File: src/rtl/bitty_seq_pkg.sv
// bitty_seq_pkg: shared types and constants for the bitty instruction sequencer.
// The watchdog build option is BITTY_SEQ_WDT_EN (see bitty_seq.sv).
package bitty_seq_pkg;

    localparam int INSTR_W = 16;

    localparam logic [INSTR_W-1:0] DEFAULT_HALT_OPCODE = 16'hFFFF;

    localparam logic [INSTR_W-1:0] COUNT_MAX = 16'hFFFF;

    typedef enum logic [2:0] {
        S_IDLE   = 3'd0,
        S_FETCH  = 3'd1,
        S_ISSUE  = 3'd2,
        S_EXEC   = 3'd3,
        S_RETIRE = 3'd4,
        S_HALT   = 3'd5
    } state_t;

endpackage

File: src/rtl/bitty_seq_wdt.sv
// bitty_seq_wdt: loadable down-counter guarding the EXEC wait.
// Load arms it with COUNT-1, each enabled cycle counts down, and o_expired
// is high once it reaches zero (i.e. on the COUNT-th enabled cycle).
module bitty_seq_wdt #(
    parameter int COUNT = 64
) (
    input  logic clk,
    input  logic reset,
    input  logic i_clear,
    input  logic i_load,
    input  logic i_en,
    output logic o_expired
);

    localparam int CW = $clog2(COUNT + 1);
    localparam logic [CW-1:0] LOAD_VAL = CW'(COUNT - 1);

    logic [CW-1:0] r_cnt;

    // Count down while enabled; load has priority over clear.
    always_ff @(posedge clk) begin
        if (!reset) begin
            r_cnt <= '0;
        end else if (i_load) begin
            r_cnt <= LOAD_VAL;
        end else if (i_clear) begin
            r_cnt <= '0;
        end else if (i_en && (r_cnt != '0)) begin
            r_cnt <= r_cnt - 1'b1;
        end
    end

    assign o_expired = (r_cnt == '0);

endmodule

File: src/rtl/bitty_seq.sv
// bitty_seq: fetches 16-bit words from instruction memory (req/ack), issues
// them to the bitty core (run/done), captures d_out and steps the pc until a
// halt opcode or the programmed last address.
// Build option: define BITTY_SEQ_WDT_EN to add the EXEC watchdog (err output).
//
// Handshakes: mem_req/mem_addr are held stable until a cycle in which mem_ack
// is high; that cycle's mem_rdata is consumed at the clock edge (an ack in the
// first request cycle is legal). cpu_run is a one-cycle pulse; the first
// cpu_done seen in EXEC (never in ISSUE) completes the instruction.
module bitty_seq
    import bitty_seq_pkg::*;
#(
    parameter int                 PC_W        = 8,
    parameter logic [INSTR_W-1:0] HALT_OPCODE = DEFAULT_HALT_OPCODE,
    parameter int                 WDT_CYCLES  = 64
) (
    input  logic               clk,
    input  logic               reset,
    input  logic               start,
    input  logic [PC_W-1:0]    start_addr,
    input  logic [PC_W-1:0]    last_addr,
    output logic               mem_req,
    output logic [PC_W-1:0]    mem_addr,
    input  logic               mem_ack,
    input  logic [INSTR_W-1:0] mem_rdata,
    output logic [INSTR_W-1:0] cpu_instr,
    output logic               cpu_run,
    input  logic               cpu_done,
    input  logic [INSTR_W-1:0] cpu_dout,
    output logic [INSTR_W-1:0] result,
    output logic               result_valid,
    output logic               busy,
    output logic               halted,
    output logic [PC_W-1:0]    pc,
    output logic [INSTR_W-1:0] instr_count,
    output logic               err,
    output logic [2:0]         dbg_state
);

    state_t               r_state;
    logic [PC_W-1:0]      r_pc;
    logic [PC_W-1:0]      r_last;
    logic [INSTR_W-1:0]   r_instr;
    logic [INSTR_W-1:0]   r_result;
    logic [INSTR_W-1:0]   r_count;
    logic                 r_mem_req;
    logic                 r_run;
    logic                 r_rv;
    logic                 r_busy;
    logic                 r_halted;

`ifdef BITTY_SEQ_WDT_EN
    logic r_err;
    logic w_wdt_expired;
    logic w_timeout;

    bitty_seq_wdt #(
        .COUNT(WDT_CYCLES)
    ) u_wdt (
        .clk       (clk),
        .reset     (reset),
        .i_clear   ((r_state == S_IDLE) || (r_state == S_HALT)),
        .i_load    (r_state == S_ISSUE),
        .i_en      (r_state == S_EXEC),
        .o_expired (w_wdt_expired)
    );

    assign w_timeout = (r_state == S_EXEC) && !cpu_done && w_wdt_expired;
    assign err       = r_err;
`else
    logic w_unused_wdt;
    assign w_unused_wdt = ^WDT_CYCLES;
    assign err          = 1'b0;
`endif

    // Sequencer FSM; every output is a register set on the transition into
    // the state that owns it.
    always_ff @(posedge clk) begin
        if (!reset) begin
            r_state   <= S_IDLE;
            r_pc      <= '0;
            r_last    <= '0;
            r_instr   <= '0;
            r_result  <= '0;
            r_count   <= '0;
            r_mem_req <= 1'b0;
            r_run     <= 1'b0;
            r_rv      <= 1'b0;
            r_busy    <= 1'b0;
            r_halted  <= 1'b0;
`ifdef BITTY_SEQ_WDT_EN
            r_err     <= 1'b0;
`endif
        end else begin
            r_run <= 1'b0;
            r_rv  <= 1'b0;
            case (r_state)
                S_IDLE, S_HALT: begin
                    if (start) begin
                        r_pc      <= start_addr;
                        r_last    <= last_addr;
                        r_count   <= '0;
                        r_mem_req <= 1'b1;
                        r_busy    <= 1'b1;
                        r_halted  <= 1'b0;
                        r_state   <= S_FETCH;
`ifdef BITTY_SEQ_WDT_EN
                        r_err     <= 1'b0;
`endif
                    end
                end
                S_FETCH: begin
                    if (mem_ack) begin
                        r_mem_req <= 1'b0;
                        if (mem_rdata == HALT_OPCODE) begin
                            r_busy   <= 1'b0;
                            r_halted <= 1'b1;
                            r_state  <= S_HALT;
                        end else begin
                            r_instr <= mem_rdata;
                            r_run   <= 1'b1;
                            r_state <= S_ISSUE;
                        end
                    end
                end
                S_ISSUE: begin
                    r_state <= S_EXEC;
                end
                S_EXEC: begin
                    if (cpu_done) begin
                        r_result <= cpu_dout;
                        r_rv     <= 1'b1;
                        if (r_count != COUNT_MAX) begin
                            r_count <= r_count + 16'd1;
                        end
                        r_state  <= S_RETIRE;
                    end
`ifdef BITTY_SEQ_WDT_EN
                    else if (w_timeout) begin
                        r_err    <= 1'b1;
                        r_busy   <= 1'b0;
                        r_halted <= 1'b1;
                        r_state  <= S_HALT;
                    end
`endif
                end
                S_RETIRE: begin
                    if (r_pc == r_last) begin
                        r_busy   <= 1'b0;
                        r_halted <= 1'b1;
                        r_state  <= S_HALT;
                    end else begin
                        r_pc      <= r_pc + 1'b1;
                        r_mem_req <= 1'b1;
                        r_state   <= S_FETCH;
                    end
                end
                default: begin
                    r_mem_req <= 1'b0;
                    r_busy    <= 1'b0;
                    r_halted  <= 1'b0;
                    r_state   <= S_IDLE;
                end
            endcase
        end
    end

    assign mem_req      = r_mem_req;
    assign mem_addr     = r_pc;
    assign cpu_instr    = r_instr;
    assign cpu_run      = r_run;
    assign result       = r_result;
    assign result_valid = r_rv;
    assign busy         = r_busy;
    assign halted       = r_halted;
    assign pc           = r_pc;
    assign instr_count  = r_count;
    assign dbg_state    = r_state;

endmodule
File: config.mk
export PLATFORM = asap7
export DESIGN_NAME = bitty_seq
export DESIGN_NICKNAME = d
export VERILOG_FILES = /design/src/rtl/bitty_seq_pkg.sv /design/src/rtl/bitty_seq_wdt.sv /design/src/rtl/bitty_seq.sv
export SDC_FILE = /design/constraint.sdc
export NUM_CORES = 1
export LEC_CHECK = 0
export BUFFER_PORTS_ARGS = -buffer_cell BUFx4_ASAP7_75t_R
export CAP_MARGIN = 20
export CORE_ASPECT_RATIO = 1.1
export CORE_UTILIZATION = 45
export CORNER = BC
export DETAILED_ROUTE_END_ITERATION = 12
export PLACE_DENSITY = 0.78
export SLEW_MARGIN = 20
export SYNTH_ARGS = -nofsm -noshare
export SYNTH_HDL_FRONTEND = slang
export SYNTH_SLANG_ARGS = --single-unit
File: constraint.sdc
# times in ps, capacitances in fF
create_clock -name clk -period 230 [get_ports clk]
set_input_delay 0 -clock clk [delete_from_list [all_inputs] [get_ports clk]]
set_output_delay 0 -clock clk [all_outputs]
set_load 0.5 [all_outputs]
==> flow_metrics.py, run 1 <==
metrics = {
    "setup_path": {
        "cp.arrival_ps": 266,
        "endpoint_kind": "register",
        "critical_path.reg2reg.startpoint": "dbg_state[1]",
        "startpoint_type": "register",
        "worst_ep_required_time_ps": 275,
        "critPathKind": "register to register",
        "startpoint": "dbg_state[1]",
        "critical_path_peak_fanout": 16,
    },
    "logic_synthesis": {
        "post_synth_inst_count": 449,
        "post_synth.cell_area_avg_um2": 0.126,
        "syn_nets": 502,
        "yosys.area_share.adder_pct": 0,
        "yosys.area_share.simple_pct": 23.7,
        "complex_gate_fraction_of_the_synthesized_area_pct": 24.7,
        "synth_xor_area_share_pct": 3.13,
        "ys_async_sr_fraction_pct": 0,
        "synth-seq-cells": 72,
        "ys.flop_type": "DFFHQNx1_ASAP7_75t_R",
        "yosysSeqAreaShare_pct": 37.2,
        "mappedNetlistArea_um2": 56.4,
        "ys_types": 36,
        "yosysWarnings": 1,
        "synth_comb_area_leader": "compound AO/OA/AOI/OAI gates",
    },
    "final_layout": {
        "nFillCells": 577,
        "instances_no_fill": 778,
        "final-seq-area_um2": 21.0,
        "finish.utilization_pct": 65.8,
        "multiInputGateArea_um2": 29.1,
        "fin_nets": 740,
        "area_growth_synth_to_finish_pct": 44.2,
        "diodes": 0,
        "layout.cells.most_common_list": "BUFx4_ASAP7_75t_R (133), BUFx2_ASAP7_75t_R (118), INVx1_ASAP7_75t_R (72), DFFHQNx1_ASAP7_75t_R (72), OA211x2_ASAP7_75t_R (52)",
        "layout.cell_area.non_filler_um2": 81.3,
        "drive_above_1_share_pct": 58.8,
        "layout.cells.most_common": "BUFx4_ASAP7_75t_R",
    },
    "global_routing": {
        "gr-usage-m3_pct": 19.7,
        "grt_pass1_wl_um": 2210,
        "grtUsagem2_pct": 19.5,
        "gr-usage-m4_pct": 3.97,
        "number_of_global_route_vias_before_repair": 4734,
        "grt_max_degree": 66,
        "gr-total-overflow": 0,
        "global_route_total_usage_across_every_layer_pct": 9.58,
        "gr-max-usage-layer": "M3",
    },
    "timing": {
        "grt_setup_unrepaired": "no",
        "setup_tns_ps": 0,
        "drv_slew": 0,
        "final_min_period_over_clock_period_pct": 96.2,
        "setup_viol": 0,
        "timing.fmax_mhz": 4520,
        "hold_viol_final": 0,
        "timing.clock.skew_ps": 2.99,
        "period_minus_slack_ps": 221,
        "tightest_pin_transition_ps": 96.3,
        "max_slew_headroom_pct": 69.9,
    },
    "drt": {
        "wl_per_cell_um": 1.82,
        "vias": 5075,
        "ant_nets": 0,
        "route.final.wire_length_um": 1420,
        "drc": 0,
        "drt-pass1-iter-count": 4,
        "avgViaCountPerCell": 6.52,
        "drt_iter0_markers": 80,
    },
    "place": {
        "placedCellCount": 645,
        "detailedPlacementHpwl_um": 965,
        "buffer_ports.inserted": 124,
        "place_area_um2": 70.6,
        "final_weighted_congestion_in_routability_driven_placement": 0.558,
    },
    "die": {
        "die_w_um": 12.7,
        "die_height_um": 13.7,
        "design.portCount": 126,
        "die-area_um2": 174,
        "fp-row-count": 43,
        "placeableCoreArea_um2": 124,
        "floorplan.initialDensity_pct": 45.6,
    },
    "clock_network": {
        "cts_tree": "built",
        "cts-buffers-inserted": 9,
        "h-tree-depth": 3,
        "tritoncts_num_sinks": 72,
        "clkSlewWorstSetupHoldPaths_ps": 18,
        "cts.root.buffer_cell": "BUFx4_ASAP7_75t_R",
        "insertion_delay_ps": 47,
        "clockBufferDepth": 2,
    },
    "power": {
        "power.density_cell_area_mw_per_mm2": 23600,
        "vdd.ir_drop.worst_mv": 17.6,
        "leakage_nw": 54.4,
    },
    "status": {
        "outcome": "complete, no violations",
    },
    "hold_path": {
        "worst_hold_startpoint": "mem_rdata[8]",
        "min-delay-path-class": "input pin to register",
    },
    "job": {
        "drv.max_cap_violation_count": 0,
    },
}
sequential cells by signal, indices dropped and copies added (netlist names):
register	flops
dbg_state	3
halted	1
result	16
mem_req	1
cpu_instr	16
instr_count	16
mem_addr	8
busy	1
r_last	8
cpu_run	1
result_valid	1
routing by layer:
metal  share of wire [%]  routed length (um)  vias to the layer above
M3                    51                 726                      326
M1                     -                   -                     2004
M2                    34                 487                     2661
M5                   4.6                  65                        0
M7                     0                   0                        -
M4                   9.7                 137                       84
M6                     0                   0                        0
critical path, cell delays in order, from the launching register on:
cell and delay, ps:
DFFHQNx1_ASAP7_75t_R 39, INVx1_ASAP7_75t_R 26, BUFx3_ASAP7_75t_R 24, AND3x1_ASAP7_75t_R 38, NAND2x1_ASAP7_75t_R 38, OA211x2_ASAP7_75t_R 36, BUFx2_ASAP7_75t_R 14
final timing paths:
check / endpoint / slack [ps] / depth (start not counted)
worst min-delay path: cpu_instr[8] / 2 / 4
worst max register to register: result[14] / 9 / 6
worst max-delay path: result[14] / 9 / 6
worst min register to register: instr_count[11] / 49 / 2
logic make-up after synthesis:
| family | count (synthesis) |
|---|---|
| AND/OR/NAND/NOR | 143 |
| AO/OA/AOI/OAI | 111 |
| buffers and inverters | 111 |
| flip-flops | 72 |
| XOR/XNOR | 11 |
| other | 1 |
synthesized netlist by cell type (all sizes together), types with 6 or more instances:
cell type	n	area [um^2]
OA211	52	6.07
DFFHQN	72	21.0
OR3	14	1.22
OR2	24	2.10
OR4	13	1.33
NOR2	9	0.787
INV	74	3.27
AND3	15	1.33
XOR2	9	1.44
AO21	17	1.49
NAND2	35	3.06
OAI21	8	0.933
OA21	9	0.919
AO31	7	1.63
AND2	14	1.28
AND5	6	0.700
BUF	37	2.99
timing repair:
item | in CTS | in global routing
hold endpoints to repair | 46 | 24
setup buffers | 0 | 0
hold buffers | 93 | 24
resized for setup | 0 | 0
area by class of cell:
type	instances	share of cell area, %
Sequential cell	72	25.8
Tap cell	86	3.09
Tie cell	1	0.0538
Timing Repair Buffer	264	28.6
Inverter	74	4.02
Multi-Input combinational cell	265	35.8
Clock inverter	3	0.269
Clock buffer	13	2.33
per-stage QoR:
step	power [mW]	setup slack (ps)	hold WS, ps
after floorplan	1.28	10.6	11.1
after global placement	1.48	21.1	27.9
after detailed placement	1.49	17.1	28.0
after CTS	1.91	9.72	0.0959
after global routing	1.97	1.83	-0.148
final	1.92	8.71	2.27
report_power, final:
part | switching, mW | internal [mW]
clock network | 0.175 | 0.221
registers | 0.0599 | 0.601
logic | 0.379 | 0.482
total | 0.614 | 1.30
Note: power is estimated with default switching activity, not from simulation.
==> inputs of run 2 (changes only) <==
Settings changed: CELL_PAD_IN_SITES_DETAIL_PLACEMENT set to 1, CELL_PAD_IN_SITES_GLOBAL_PLACEMENT set to 2, CORE_UTILIZATION 45 to 33, PLACE_DENSITY 0.78 to 0.89.
==> run 2 against run 1 <==
Net effect: power shrank 3.8%; global-route usage shrank 1.4 points; critical path depth is the same; clock power shrank 19%; clock skew shrank 0.34 ps; worst hold slack gained 0.94 ps; largest power group unchanged.
==> flow_metrics.py, run 2 (same netlist as run 1, synthesis figures left out) <==
metrics = {
    "die": {
        "floorplan.initialDensity_pct": 33.6,
        "design.portCount": 126,
        "placeableCoreArea_um2": 168,
        "die_height_um": 15.7,
        "die-area_um2": 227,
        "fp-row-count": 50,
        "die_w_um": 14.5,
    },
    "setup_path": {
        "critPathKind": "register to register",
        "critical_path_capture_point": "instr_count[12]",
        "startpoint_type": "register",
        "critical_path_peak_fanout": 9,
        "endpoint_kind": "register",
        "r2r.worst_path.cells": 6,
        "timing.reg2reg.setup_slack_ps": 16,
        "startpoint": "instr_count[10]",
        "cp.arrival_ps": 255,
        "worst_r2r_endpoint": "instr_count[12]",
        "critical_path.reg2reg.startpoint": "instr_count[10]",
        "worst_ep_required_time_ps": 271,
    },
    "clock_network": {
        "postCtsSetupBuffers": 0,
        "insertion_delay_ps": 46,
        "cts.root.buffer_cell": "BUFx4_ASAP7_75t_R",
        "cts_hold_buf": 94,
        "clockBufferDepth": 2,
        "cts-buffers-inserted": 9,
        "tritoncts_num_sinks": 72,
        "cts_tree": "built",
        "h-tree-depth": 3,
        "clkSlewWorstSetupHoldPaths_ps": 16,
        "cts.repair.resized": 0,
    },
    "final_layout": {
        "layout.cells.most_common": "BUFx4_ASAP7_75t_R",
        "fin_nets": 735,
        "diodes": 0,
        "layout.cell_area.non_filler_um2": 80.7,
        "area_growth_synth_to_finish_pct": 43.2,
        "nFillCells": 1156,
        "drive_above_1_share_pct": 58.3,
        "layout.cells.most_common_list": "BUFx4_ASAP7_75t_R (133), BUFx2_ASAP7_75t_R (112), INVx1_ASAP7_75t_R (72), DFFHQNx1_ASAP7_75t_R (72), OA211x2_ASAP7_75t_R (52)",
    },
    "status": {
        "outcome": "complete, no violations",
    },
    "power": {
        "comb_power_share_pct": 47.0,
        "clock_power_share_pct": 17.4,
        "power.share.switching_pct": 32.4,
        "power.internal_mw": 1.25,
        "p_sw_mw": 0.597,
        "power.density_cell_area_mw_per_mm2": 22900,
        "leakage_nw": 53.8,
        "share_seq_of_total_power_pct": 35.6,
        "vdd.ir_drop.worst_mv": 4.85,
    },
    "timing": {
        "hold_viol_final": 0,
        "timing.clock.skew_ps": 2.66,
        "setup_viol": 0,
        "final_critical_path_setup_slack_ps": 16.0,
        "final_min_period_over_clock_period_pct": 93.0,
        "max_slew_headroom_pct": 65.0,
        "drv_slew": 0,
        "timing.fmax_mhz": 4670,
        "grt_setup_unrepaired": "no",
        "setup_tns_ps": 0,
        "tightest_pin_transition_ps": 112,
        "period_minus_slack_ps": 214,
    },
    "drt": {
        "route.final.wire_length_um": 1530,
        "wl_per_cell_um": 1.95,
        "avgViaCountPerCell": 6.31,
        "vias": 4948,
        "drc": 0,
        "ant_nets": 0,
        "drt_iter0_markers": 114,
        "drt-pass1-iter-count": 3,
    },
    "global_routing": {
        "gr-max-usage-layer": "M3",
        "number_of_global_route_vias_before_repair": 4983,
        "global_route_total_usage_across_every_layer_pct": 8.18,
        "grt_pass1_wl_um": 2390,
        "grtUsagem2_pct": 16.3,
        "gr-total-overflow": 0,
        "gr-usage-m3_pct": 17.7,
        "grt_max_degree": 66,
        "gr-usage-m4_pct": 1.97,
    },
    "place": {
        "buffer_ports.inserted": 124,
        "place_worst_setup_slack_ps": 12.1,
        "final_weighted_congestion_in_routability_driven_placement": 0.538,
        "detailedPlacementHpwl_um": 1070,
        "place_area_um2": 71.2,
    },
    "job": {
        "drv.max_cap_violation_count": 0,
    },
    "hold_path": {
        "min-delay-path-class": "input pin to register",
    },
}
==> run 2: changes by cell type in the layout (fill, tap and decap cells not counted), sizes merged <==
cell / delta
BUF: -5
INV: -3
==> run 2: metal layers <==
layer | share of wire, % | wire length (um) | up-vias
M7 | 0 | 0 | -
M6 | 0 | 0 | 0
M5 | 5.5 | 84 | 0
M4 | 6.0 | 92 | 81
M3 | 51 | 786 | 245
M2 | 37 | 568 | 2631
M1 | - | - | 1991
==> run 2: power groups by stage <==
stage	combinational, mW	clock, mW	sequential [mW]
5_1_grt	0.906	0.342	0.661
3_3_place_gp	0.815	0	0.675
6_report	0.867	0.321	0.657
4_1_cts	0.863	0.325	0.658
2_1_floorplan	0.607	0	0.677
3_5_place_dp	0.821	0	0.675
==> run 2: per-stage QoR <==
step / util (%) / power (mW) / instances / hold slack, ps
after floorplan: - / 1.28 / 449 / 11.1
after CTS: 47.5 / 1.85 / 768 / 0.0608
final: 48.2 / 1.85 / 784 / 3.22
after global routing: 48.2 / 1.91 / 784 / -0.0258
after global placement: 42.5 / 1.49 / 661 / 27.9
after detailed placement: 42.5 / 1.50 / 661 / 27.9
==> run 2: layout make-up <==
class                   instances  area (um^2)  share of cell area (%)
multi-input cells             265         29.1                    36.0
repair buffers                259         22.9                    28.4
flip-flops and latches         72         21.0                    26.0
inverters                      74         3.27                    4.04
well taps                     100         2.92                    3.61
clock buffers                  13         1.53                    1.90
tie cells                       1       0.0437                  0.0542
==> run 2: worst max-delay path: stages, from the launching register on <==
cell	delay, ps
DFFHQNx1_ASAP7_75t_R	45
OR4x1_ASAP7_75t_R	33
OR5x1_ASAP7_75t_R	42
OAI22x1_ASAP7_75t_R	25
BUFx3_ASAP7_75t_R	26
OA211x2_ASAP7_75t_R	22
OR2x2_ASAP7_75t_R	14
==> run 2: worst min path at each step <==
stage	from	end	slack, ps	depth (start not counted)
CTS	start_addr[0]	mem_addr[0]	0.06	4
detailed placement	cpu_dout[13]	result[13]	28	2
global route	mem_rdata[5]	cpu_instr[5]	-0.03	4
finish	mem_rdata[10]	cpu_instr[10]	3	4
floorplan	mem_rdata[0]	cpu_instr[0]	11	1
global placement	cpu_dout[13]	result[13]	28	2
